===== config.mk =====
export PLATFORM = ihp-sg13g2
export DESIGN_NAME = alu_share_arbiter
export DESIGN_NICKNAME = d
export VERILOG_FILES = /design/src/rtl/alu_share_arbiter.sv
export SDC_FILE = /design/constraint.sdc
export NUM_CORES = 1
export LEC_CHECK = 0
export ABC_AREA = 1
export BUFFER_PORTS_ARGS = -buffer_cell sg13g2_buf_1
export CAP_MARGIN = 25
export CELL_PAD_IN_SITES_DETAIL_PLACEMENT = 0
export CELL_PAD_IN_SITES_GLOBAL_PLACEMENT = 2
export CORE_MARGIN = 22
export CORE_UTILIZATION = 27
export DETAILED_ROUTE_END_ITERATION = 16
export HOLD_SLACK_MARGIN = 0.08
export PLACE_DENSITY = 0.87
export SYNTH_ARGS = -nofsm -noshare
export SYNTH_HDL_FRONTEND = slang
export SYNTH_SLANG_ARGS = --single-unit

===== constraint.sdc =====
create_clock -name clk -period 2.43 [get_ports clk]
set_input_delay 0.1215 -clock clk [delete_from_list [all_inputs] [get_ports clk]]
set_output_delay 0.1215 -clock clk [all_outputs]
set_load 0.03 [all_outputs]

===== src/rtl/alu_share_arbiter.sv =====
// Round-robin arbiter that shares one 32-bit ALU among NUM_REQ requesters.
// Each operation runs IDLE (grant) -> EXEC (capture result) -> RESP (hold until accepted).
module alu_share_arbiter #(
    parameter int NUM_REQ = 4,
    parameter int IDX_W   = 2
) (
    input  logic                   clk,
    input  logic                   reset,
    input  logic [NUM_REQ-1:0]     req_valid,
    input  logic [32*NUM_REQ-1:0]  req_a,
    input  logic [32*NUM_REQ-1:0]  req_b,
    input  logic [3*NUM_REQ-1:0]   req_op,
    output logic [NUM_REQ-1:0]     req_ready,
    output logic [31:0]            alu_a,
    output logic [31:0]            alu_b,
    output logic [2:0]             alu_control,
    input  logic [31:0]            alu_result,
    output logic [NUM_REQ-1:0]     resp_valid,
    output logic [31:0]            resp_data,
    input  logic [NUM_REQ-1:0]     resp_ready,
    output logic                   busy
);

    typedef enum logic [1:0] {
        S_IDLE = 2'd0,
        S_EXEC = 2'd1,
        S_RESP = 2'd2
    } state_t;

    state_t               state_q, state_d;
    logic [IDX_W-1:0]     rr_ptr_q, rr_ptr_d;
    logic [IDX_W-1:0]     win_q, win_d;
    logic [31:0]          alu_a_q, alu_a_d;
    logic [31:0]          alu_b_q, alu_b_d;
    logic [2:0]           alu_ctl_q, alu_ctl_d;
    logic [NUM_REQ-1:0]   resp_valid_q, resp_valid_d;
    logic [31:0]          resp_data_q, resp_data_d;

    logic                 win_found;
    logic [IDX_W-1:0]     win_idx;

    // Search descends so the candidate closest to rr_ptr (k = 0) is assigned last and wins.
    always_comb begin
        int cand;
        cand      = 0;
        win_found = 1'b0;
        win_idx   = '0;
        for (int k = NUM_REQ - 1; k >= 0; k--) begin
            cand = int'(rr_ptr_q) + k;
            if (cand >= NUM_REQ) cand = cand - NUM_REQ;
            if (req_valid[cand]) begin
                win_found = 1'b1;
                win_idx   = IDX_W'(cand);
            end
        end
    end

    always_comb begin
        state_d      = state_q;
        rr_ptr_d     = rr_ptr_q;
        win_d        = win_q;
        alu_a_d      = alu_a_q;
        alu_b_d      = alu_b_q;
        alu_ctl_d    = alu_ctl_q;
        resp_valid_d = resp_valid_q;
        resp_data_d  = resp_data_q;
        req_ready    = '0;

        case (state_q)
            S_IDLE: begin
                if (win_found) begin
                    req_ready = NUM_REQ'(1) << win_idx;
                    alu_a_d   = req_a[32*win_idx +: 32];
                    alu_b_d   = req_b[32*win_idx +: 32];
                    alu_ctl_d = req_op[3*win_idx +: 3];
                    win_d     = win_idx;
                    rr_ptr_d  = (win_idx == IDX_W'(NUM_REQ - 1)) ? '0 : win_idx + 1'b1;
                    state_d   = S_EXEC;
                end
            end
            S_EXEC: begin
                resp_data_d  = alu_result;
                resp_valid_d = NUM_REQ'(1) << win_q;
                state_d      = S_RESP;
            end
            S_RESP: begin
                if (resp_ready[win_q]) begin
                    resp_valid_d = '0;
                    state_d      = S_IDLE;
                end
            end
            default: state_d = S_IDLE;
        endcase
    end

    always_ff @(posedge clk or posedge reset) begin
        if (reset) begin
            state_q      <= S_IDLE;
            rr_ptr_q     <= '0;
            win_q        <= '0;
            alu_a_q      <= '0;
            alu_b_q      <= '0;
            alu_ctl_q    <= 3'b000;
            resp_valid_q <= '0;
            resp_data_q  <= '0;
        end else begin
            state_q      <= state_d;
            rr_ptr_q     <= rr_ptr_d;
            win_q        <= win_d;
            alu_a_q      <= alu_a_d;
            alu_b_q      <= alu_b_d;
            alu_ctl_q    <= alu_ctl_d;
            resp_valid_q <= resp_valid_d;
            resp_data_q  <= resp_data_d;
        end
    end

    assign alu_a       = alu_a_q;
    assign alu_b       = alu_b_q;
    assign alu_control = alu_ctl_q;
    assign resp_valid  = resp_valid_q;
    assign resp_data   = resp_data_q;
    assign busy        = (state_q != S_IDLE);

endmodule

==> results of run 1 <==
==> stage by stage <==
step / cell area (um2) / worst slack, ns / utilization (%)
after CTS: 16770 / 0.1403 / 38.11
after global placement: 15380 / 0.3563 / 34.96
after floorplan: 12120 / 0.2287 / -
after detailed placement: 15380 / 0.2999 / 34.96
after global routing: 17240 / 0.1047 / 39.18
final: 17240 / 0.2905 / 39.18
==> kinds of logic after synthesis <==
family / count (synthesis)
AO/OA/AOI/OAI: 58
XOR/XNOR: 2
buffers and inverters: 89
flip-flops: 109
multiplexers: 32
AND/OR/NAND/NOR: 568
==> cell type report <==
| type | count | area, um2 | area share, % |
|---|---|---|---|
| inverters | 21 | 121.6 | 0.7051 |
| repair buffers | 604 | 5044 | 29.26 |
| flip-flops and latches | 109 | 5340 | 30.97 |
| clock buffers | 17 | 749.3 | 4.346 |
| multi-input cells | 660 | 5969 | 34.62 |
| clock inverters | 3 | 16.33 | 0.09472 |
==> layer usage <==
metal   vias to the layer above  wire length, um
Metal5                        -                0
Metal4                        0              780
Metal3                      116            21810
Metal2                     3572            22180
Metal1                     4055                -
==> final timing paths <==
path,startpoint,endpoint,slack [ns],cells after the start
worst max-delay path,rr_ptr_q[0],req_ready[1],0.29,13
worst min-delay path,req_b[82],alu_b[18],0.1,5
worst max register to register,rr_ptr_q[0],alu_b[15],0.44,17
worst min register to register,resp_valid[3],resp_valid[3],0.30,2
max in group asynchronous,reset,alu_a[15],1.53,5
min in group asynchronous,reset,alu_a[24],0.22,2
==> worst max-delay path, stage by stage (launching register included) <==
cell and delay, ns:
dfrbpq_1 0.18, buf_2 0.14, xor2_1 0.17, nor2_2 0.08, nor2_2 0.05, nand2_1 0.06
nand2_1 0.04, nand2_1 0.14, nand2_2 0.10, buf_1 0.15, nand2_1 0.17, buf_1 0.16
nor2_1 0.09, buf_1 0.19
==> registers in the layout (all words and copies together), names as in the netlist <==
signal,count
alu_control,3
resp_valid,4
alu_b,32
alu_a,32
win_q,2
state_q,2
rr_ptr_q,2
resp_data,32
==> cells in the final DEF (no fill, tap or decap) <==
| cell | Yosys | routed |
|---|---|---|
| nand2b_1 | 19 | 19 |
| nand4_1 | 23 | 23 |
| nand2_2 | 6 | 6 |
| nand3_1 | 190 | 190 |
| buf_2 | 26 | 12 |
| nor2b_1 | 103 | 103 |
| xnor2_1 | 1 | 1 |
| nor2_2 | 7 | 8 |
| buf_1 | 28 | 523 |
| inv_2 | 1 | 1 |
| o21ai_1 | 6 | 6 |
| mux2_1 | 32 | 32 |
| nor3_1 | 3 | 3 |
| buf_16 | 0 | 16 |
| a21o_1 | 1 | 1 |
| a21oi_1 | 51 | 51 |
| buf_8 | 6 | 3 |
| and2_1 | 1 | 1 |
| nor2_1 | 127 | 126 |
| buf_4 | 8 | 1 |
| xor2_1 | 1 | 1 |
| dlygate4sd3_1 | 0 | 66 |
| inv_4 | 1 | 1 |
| inv_1 | 19 | 22 |
| dfrbpq_1 | 109 | 109 |
| nand2_1 | 89 | 89 |
==> repair_timing <==
item	4_1_cts	5_1_grt
gates resized for setup	0	2
hold buffers	38	28
setup endpoints to repair	0	2
endpoints found under the hold margin	38	15
setup buffers	0	1
==> reports/summary.md, run 1 <==
The run finished, with violations left. The checks that failed: fanout limit. Counting distinct cell types in the post-synthesis netlist gives 24. After technology mapping, the gate count stands at 858. The growth of design area from synthesis to finish was 42.20%. The routed wire length was 44770 um; the number of sinks on the clock net was 109. Start-to-end type of the worst setup path: reg2out. For this run, the leading register cell type out of synthesis is dfrbpq_1.

Count of filler cells inserted in the layout: 2897. For this block, the initial DRC count from the detailed router was 291. TritonCTS built the clock tree.

After synthesis, the largest area contributor takes up 44.04% of total cell area. Final hold analysis gives a worst-case slack of 0.09887 ns. In this run the standard cell core region covers 44010 um2. The worst setup path is launched from a register. Counting I/O delays and the setup requirement, the final critical path takes 2.139 ns. After clock tree synthesis, the clock-pin slew on the worst setup and hold paths is 0.03 ns. Excluding fillers, the count of instances in the completed layout stands at 1414. The tools report the summed negative setup slack over all endpoints as 0 ns.

The synthesized design contains 109 register bits. After synthesis, the most frequently instantiated cells are nand3_1, nor2_1, dfrbpq_1, nor2b_1, nand2_1. The critical-path maximum fanout is 8, and the HPWL after detailed placement is 37240 um. For the H-tree depth, the log shows 4. Library cell used as clock root buffer: buf_8. For the Metal3 usage, the log shows 15.11%. The most used standard cell by instance count after synthesis was nand3_1. The initialized floorplan defines 55 standard-cell rows. The routed wirelength normalized by instance count is 31.66 um, and the pin slew with the least headroom to its limit is 0.2966 ns. Routing usage on Metal2: 20.54%.

For this run, design rule violations remaining after detail routing come to 0. For the overall via count from detail_route, the log shows 7743. After Yosys synthesis, XOR and XNOR cells account for 0.2394% of the synthesized area.

The critical path arrival was 2.02 ns. STA classifies the critical path endpoint as an output pin. The synthesized netlist devotes 4.370% of its cell area to compound gates. 0 antenna diodes ended up in the layout.

The total nets after synthesis is 1168. Dividing the detail-routed via count by the number of cells gives 5.476. The final global-route overflow total was 0. During tapcell insertion the tool placed 0 well taps. The part of the cycle the worst path needs is 88.04%. The overall die height came out at 255.9 um. A synthesized cell averages 14.13 um2. The max capacitance violation total came out at 0. Count of final max-slew check failures: 0. The combinational family with the most area after synthesis is simple AND/OR/NAND/NOR gates. The first global-routing pass estimated 63630 um of wire.

The run gives 1327 as the number of instances in the placed design. The count of final hold-check violations was 0; the x dimension of the die was 255.9 um. In this run the cell area of the synthesized design comes to 12120 um2. 418 I/O pins were placed. In this run the most used layer during global routing was Metal2. The tightest min-delay check is of the in2reg type. The detail route stage leaves a number of antenna-violating nets equal to 0. After synthesis, the share of cell area in mux cells is 4.789%. Entering global routing, the biggest net connects 17 pins. The die footprint was 65490 um2. Global routing used 0.1801% of the available Metal4 tracks. The initial antenna violation count was 0; the proportion of synthesized chip area in sequential cells was 44.04%. For the first-pass iteration count of the detailed router, the log shows 4. The number of global-route vias before repair came out at 8296. The total CTS buffers is 17, and the share of cells above drive strength 1 is 3.395%. The worst relative slew slack is 88.17%. The logs give 1 for the number of max-fanout violations in the final report and 1 for the count of synthesis-stage warnings from yosys. Setup repair after global routing left no endpoint under its margin. After the last flow step, the layout net total stands at 1723. The tools report the buffer levels on the longest clock path as 2. The simple-gate portion of the synthesized area came out at 39.81%.

The cell type with the highest aggregate area in the netlist is dfrbpq_1. STA puts the critical path data required time at 2.31 ns. For the aggregate global-route resource usage, the log shows 8.816%. The number of buffer cells added on primary ports is 417. At the end of routability-driven placement, the weighted congestion stood at 0.6209. Source-to-sink clock delay at the later pin of the worst-skew pair: 0.31 ns.

In the post-synthesis netlist, the biggest area contributors are dfrbpq_1, nand3_1, nor2b_1. For this configuration, the core starts out at a cell density of 27.55%. The logs give 0.01408 ns for the clock skew and 467.4 MHz for the maximum operating frequency. The total setup violations reported at the end of the flow is 0.
Power of run 1 is left out: the tool's default activity adds up to more than one toggle a clock period on the data nets, which glitch-free logic cannot reach.
==> inputs of run 2 (changes only) <==
- PLACE_DENSITY: 0.87 -> not set
- PLACE_DENSITY_LB_ADDON: not set -> 0.3
- SLEW_MARGIN: not set -> 20
==> run 2 against run 1 <==
  * The flow still finishes with violations (fanout limit)
  * Global-route usage is 0.31 points higher
  * Final area is 2.1% higher
  * Maximum frequency is 2.2% lower
  * Wire length is 2.6% higher
  * Clock-buffer cell count stayed put
  * Register-to-register slack worse by 0.20 ns
==> reports/summary.md, run 2 (synthesis results as in run 1) <==
Global-route wire length before repair: 65340 um (+2.7%). The number of violations reported at the end of detailed-routing iteration 0 came out at 307 (+5.5%). The worst setup path is launched from a register. The share of cells above drive strength 1 works out to 3.919% (+0.52 points). The part of the cycle the worst path needs works out to 90.00% (+2.0 points). The pin slew with the least headroom to its limit was 0.3027 ns (+0.006098 ns).

The tools report the first-pass iteration count of the detailed router as 4 (unchanged). Number of sinks on the clock net: 109 (unchanged). The DRC violation count after routing was 0 (unchanged). The net total in the final layout came out at 1738 (+0.87%). The total setup violations reported at the end of the flow came out at 0 (unchanged). The routed wirelength normalized by instance count was 32.15 um (+1.5%); the detailed-route vias per instance was 5.424 (-0.95%).

In the layout the commonest cells are buf_1, nand3_1, nor2_1. The number of cell instances on the worst register-to-register path came out at 16 (-1). The growth of design area from synthesis to finish was 45.15%; the count of final hold-check violations was 0 (unchanged).

The final weighted congestion in routability-driven placement came out at 0.6096 (-1.8%). The number of global-route vias before repair is 8309 (+0.16%), and the initial core utilization is 27.55% (unchanged). For the maximum operating frequency, the log shows 457.3 MHz (-2.2%). The worst min-delay path class was in2reg.

The tools report the die footprint as 65490 um2 (unchanged). The endpoint class of the critical path was a register. The tools report the final antenna-violating net count as 0 (unchanged). The startpoint identified for the worst register-to-register timing path is rr_ptr_q[0].

The routed wire length came out at 45950 um (+2.6%). Setup repair after global routing left no endpoint under its margin. The number of cells traversed by the worst hold path works out to 5 (unchanged). For the clock skew, the log shows 0.02002 ns (+0.005940 ns). The logs give 2 (unchanged) for the buffer levels on the longest clock path and 418 (unchanged) for the top-level I/O count. The core box area came out at 44010 um2 (unchanged). Count of final max-slew check failures: 0 (unchanged). The tools report the overall via count from detail_route as 7751 (+0.10%). The standard-cell row count came out at 55 (unchanged). For the count of filler cells inserted in the layout, the log shows 2897 (unchanged).

Worst relative slew slack: 87.93% (-0.24 points). Initial antenna violation count: 0 (unchanged). Library cell used as clock root buffer: buf_8. The number of well-tap cells placed came out at 0 (unchanged). The number of diodes is 0 (unchanged). Aggregate global-route resource usage: 9.124% (+0.31 points).

The critical path starts at rr_ptr_q[0]. The run gives 0 (unchanged) as the max capacitance violation total. The x dimension of the die works out to 255.9 um (unchanged). The critical-path maximum fanout is 8 (unchanged). The checks that failed: fanout limit. The tools report the total CTS buffers as 17 (unchanged). The overall die height is 255.9 um (unchanged), and the number of max-fanout violations in the final report is 1 (unchanged). The number of buffer cells added on primary ports came out at 417 (unchanged). The startpoint identified for the worst hold timing path is req_b[69]. TritonCTS built the clock tree. The critical path arrival was 2.37 ns (+0.35 ns); the clock transition time at the flip-flop clock pins of the worst setup and hold paths was 0.03 ns (about the same).

For the final global-route overflow total, the log shows 0 (unchanged). The run finished, with violations left. The H-tree depth is 4 (unchanged), and the maximum number of pins on one net before global-route repair is 17 (unchanged).

The final worst setup slack is 0.2431 ns (-0.04741 ns), and the minimum clock period after layout is 2.187 ns (+0.04741 ns). Leaving out fill and tap cells, the most frequent cell in the layout is buf_1. The source-to-sink clock delay at the later pin of the worst-skew pair was 0.31 ns (about the same).

The tools report the post-placement setup slack as 0.2823 ns (-0.01760 ns). The critical path in this run is classified as reg2reg. The summed negative setup slack over all endpoints came out at 0 ns (unchanged). The run gives 2.61 ns (+0.30 ns) as the required time of the critical path.

The run gives 38120 um (+2.4%) as the HPWL after detailed placement.
## run 2: cell types whose count changed in the layout (fill, tap and decap cells not counted)
cell and delta:
buf_2 +1, dlygate4sd3_1 +18, buf_4 +2, nand2_1 -1, nand2_2 +1, buf_1 -10, buf_8 +4
## run 2: layout make-up
type	instances	area [um2]	share of cell area, %
clock inverter	3	16.33	0.09279
multi-input combinational	660	5973	33.94
inverter	21	121.6	0.6908
sequential	109	5340	30.34
clock buffer	17	749.3	4.258
timing repair buffer	619	5398	30.67
## run 2: path summary, 6_finish.rpt
| kind | to | slack (ns) |
|---|---|---|
| max | alu_a[28] | 0.24 |
| min | alu_b[5] | 0.1 |
| max reg2reg | alu_a[28] | 0.24 |
| min reg2reg | resp_valid[0] | 0.30 |
| max in group asynchronous | resp_valid[2] | 1.57 |
| min in group asynchronous | alu_b[30] | 0.19 |
## run 2: critical path, stage by stage (launching register included)
cell           delay, ns
dfrbpq_1            0.18
buf_2               0.14
xor2_1              0.18
nor2_2              0.08
nor2_2              0.05
nand2_1             0.07
nand2_1             0.04
nand2_1             0.08
nand2_2             0.11
buf_2               0.16
buf_2               0.15
buf_1               0.18
nand3_1             0.11
nand3_1             0.06
nor2b_1             0.03
dlygate4sd3_1       0.37
nor2_1              0.05
## run 2: metrics by stage
stage / hold slack [ns] / cells / utilization (%) / cell area (um2)
final: 0.09722 / 1429 / 39.99 / 17600
after detailed placement: 0.2973 / 1325 / 35.09 / 15440
after CTS: 0.08029 / 1398 / 38.80 / 17080
after global placement: 0.2874 / 1325 / 35.09 / 15440
after global routing: 0.08008 / 1429 / 39.99 / 17600
after floorplan: 0.2528 / 858 / - / 12120
## run 2: layer usage
metal / track usage, % / share of wire [%] / wire (um) / vias up
Metal5: 0 / 0 / 0 / -
Metal4: 0.1468 / 1.7 / 780 / 0
Metal3: 15.41 / 48 / 22070 / 124
Metal2: 21.58 / 50 / 23090 / 3545
Metal1: - / - / - / 4082
## run 2: timing repair
item,4_1_cts,5_1_grt
hold buffers,53,31
hold endpoints to repair,49,20
endpoints found under the setup margin,0,13
resized for setup,0,7
setup buffers,0,0
Power of run 2 is left out for the same reason.
==> inputs of run 3 (changes only) <==
- REMOVE_ABC_BUFFERS: not set -> 1
==> run 3 against run 2 <==
  * The run still ends with fanout limit unresolved
  * Global-route usage decreased by 0.27 points
  * Cell count increased by 0.42%
  * Hold slack improved by 0.0057 ns
  * Critical endpoint is now alu_a[31]
  * Largest cell class unchanged
  * Highest routed layer is now Metal5
==> reports/summary.md, run 3 (synthesis results as in run 1) <==
The run finished, with violations left. The checks that failed: fanout limit. The Metal4 layer wire length in the routed design came out at 734 um (-5.9%). Number of buffer cells added on primary ports: 417 (unchanged). Most common cell after layout, fill and taps aside: buf_1. For the top-level I/O count, the log shows 418 (unchanged). The aggregate global-route resource usage was 8.854% (-0.27 points); the final weighted congestion in routability-driven placement was 0.5941 (-2.5%). STA classifies the critical path startpoint as a register. The post-placement setup slack is 0.2479 ns (-0.03447 ns). For the core box area, the log shows 44010 um2 (unchanged).

In this run the most critical hold path is launched from req_b[20]. The number of cell instances on the worst register-to-register path was 16 (unchanged); the required time of the critical path was 2.62 ns (about the same). The library cell used as clock root buffer is buf_8.

The pin slew with the least headroom to its limit was 0.2999 ns (-0.002777 ns). The tools report the number of max-fanout violations in the final report as 1 (unchanged). The start-to-end type of the worst setup path was reg2reg. The top cell types in the final layout, fill and taps aside, are buf_1, nand3_1, nor2_1. The clock transition time at the flip-flop clock pins of the worst setup and hold paths is 0.03 ns (about the same).

The tools report the max capacitance violation total as 0 (unchanged). For the clock skew, the log shows 0.01461 ns (-0.005407 ns). The x dimension of the die was 255.9 um (unchanged); the final antenna-violating net count was 0 (unchanged). The source-to-sink clock delay at the later pin of the worst-skew pair came out at 0.31 ns (about the same). The worst relative slew slack is 88.04% (+0.11 points), and the number of standard cells in the final layout excluding fillers is 1435 (+0.42%). The logs give 0 (unchanged) for the count of final max-slew check failures and 7572 (-2.3%) for the overall via count from detail_route. The number of sinks on the clock net was 109 (unchanged); the die footprint was 65490 um2 (unchanged). The worst setup path is captured at a register. Number of global-route vias before repair: 8394 (+1.0%).

The tools report the origin of the critical flop-to-flop path as rr_ptr_q[0]. The critical-path maximum fanout is 8 (unchanged). TritonCTS built the clock tree.

Setup repair after global routing left no endpoint under its margin. The endpoint identified for the worst register-to-register timing path is alu_a[31]. For the number of well-tap cells placed, the log shows 0 (unchanged). The detailed-route vias per instance was 5.277 (-2.7%). The initial antenna violation count came out at 0 (unchanged). The overall die height works out to 255.9 um (unchanged). For the count of final hold-check violations, the log shows 0 (unchanged).

The Metal2 wire length came out at 24330 um (+5.4%). The part of the cycle the worst path needs came out at 90.10% (+0.11 points). The routed wire length is 44100 um (-4.0%), and the final global-route overflow total is 0 (unchanged).

The run gives 0.24 ns (about the same) as the register-to-register path setup slack. The summed negative setup slack over all endpoints is 0 ns (unchanged), and the standard-cell row count is 55 (unchanged). The buffer levels on the longest clock path came out at 2 (unchanged).

The logs give 1744 (+0.35%) for the net total in the final layout and 0.2405 ns (-0.002574 ns) for the final worst setup slack. The H-tree depth was 4 (unchanged). The maximum operating frequency is 456.7 MHz (-0.12%). The first-pass iteration count of the detailed router came out at 4 (unchanged). The total CTS buffers is 17 (unchanged), and the Metal3 wire length is 19030 um (-14%). The minimum clock period after layout is 2.189 ns (+0.002574 ns). The critical path arrival is 2.38 ns (about the same), and the maximum number of pins on one net before global-route repair is 17 (unchanged).

The run gives 1324 (-0.075%) as the number of instances in the placed design. The run gives 0 (unchanged) as the DRC violation count after routing. The share of cells above drive strength 1 is 3.345% (-0.57 points).

HPWL after detailed placement: 37310 um (-2.1%). The initial core utilization is 27.55% (unchanged), and the number of cells traversed by the worst hold path is 4 (-1). For the number of violations reported at the end of detailed-routing iteration 0, the log shows 318 (+3.6%).

The total setup violations reported at the end of the flow was 0 (unchanged). The routed wirelength normalized by instance count was 30.73 um (-4.4%); the global-route wire length before repair was 63950 um (-2.1%). The min-delay analysis places its worst path in the category in2reg. The end point of the worst hold path is alu_b[20]. Number of diodes: 0 (unchanged). Growth of design area from synthesis to finish: 45.12% (about the same). After detailed routing, no signal wire sits above Metal5.
[run 3: cell types whose count changed in the layout (fill, tap and decap cells not counted), sizes merged]
cell	before	now
dlygate4sd3	84	89
buf	552	553
[run 3: critical path: stages (launching register included)]
cell and delay [ns]:
dfrbpq_1 0.18, buf_2 0.14, inv_4 0.05, nand2_1 0.03, nand2_1 0.07, and2_1 0.10, nor2_1 0.06, nand3_1 0.25
nand2_2 0.12, buf_8 0.11, buf_1 0.12, buf_1 0.18, nand3_1 0.13, nand3_1 0.07, nor2b_1 0.03, dlygate4sd3_1 0.37
nor2_1 0.05
[run 3: final cells by class]
type | count | area [um2]
multi-input cells | 660 | 5977
clock inverters | 3 | 16.33
flip-flops and latches | 109 | 5340
inverters | 21 | 125.2
fillers | 2924 | 26410
clock buffers | 17 | 749.3
repair buffers | 625 | 5387
[run 3: layer usage]
metal	vias up	track usage, %
Metal5	-	0
Metal4	2	0.2135
Metal3	90	13.69
Metal2	3386	22.50
Metal1	4094	-
[run 3: worst max-delay path by stage]
stage                     depth (start not counted)   startpoint              to  slack (ns)
after floorplan                                   9  rr_ptr_q[0]    req_ready[0]       -1.58
after global placement                           15  rr_ptr_q[0]  alu_control[0]        0.31
after detailed placement                         15  rr_ptr_q[0]       alu_b[19]        0.25
after CTS                                        13  rr_ptr_q[0]    req_ready[0]        0.01
after global routing                             16  rr_ptr_q[0]       alu_a[31]       0.003
final                                            16  rr_ptr_q[0]       alu_a[31]        0.24
[run 3: per-stage QoR]
stage	cell area [um2]	hold WS, ns	util (%)
after detailed placement	15330	0.2924	34.83
after CTS	17340	0.08002	39.40
after global routing	17590	0.08338	39.98
after global placement	15330	0.2870	34.83
after floorplan	11430	0.2529	-
final	17590	0.1029	39.98
[run 3: what timing repair did]
action / CTS / global route
pin swaps: 0 / 1
hold buffers: 76 / 13
setup buffers: 0 / 2
setup endpoints to repair: 2 / 19
resized for setup: 2 / 4
endpoints found under the hold margin: 58 / 8
Power of run 3 is left out for the same reason.
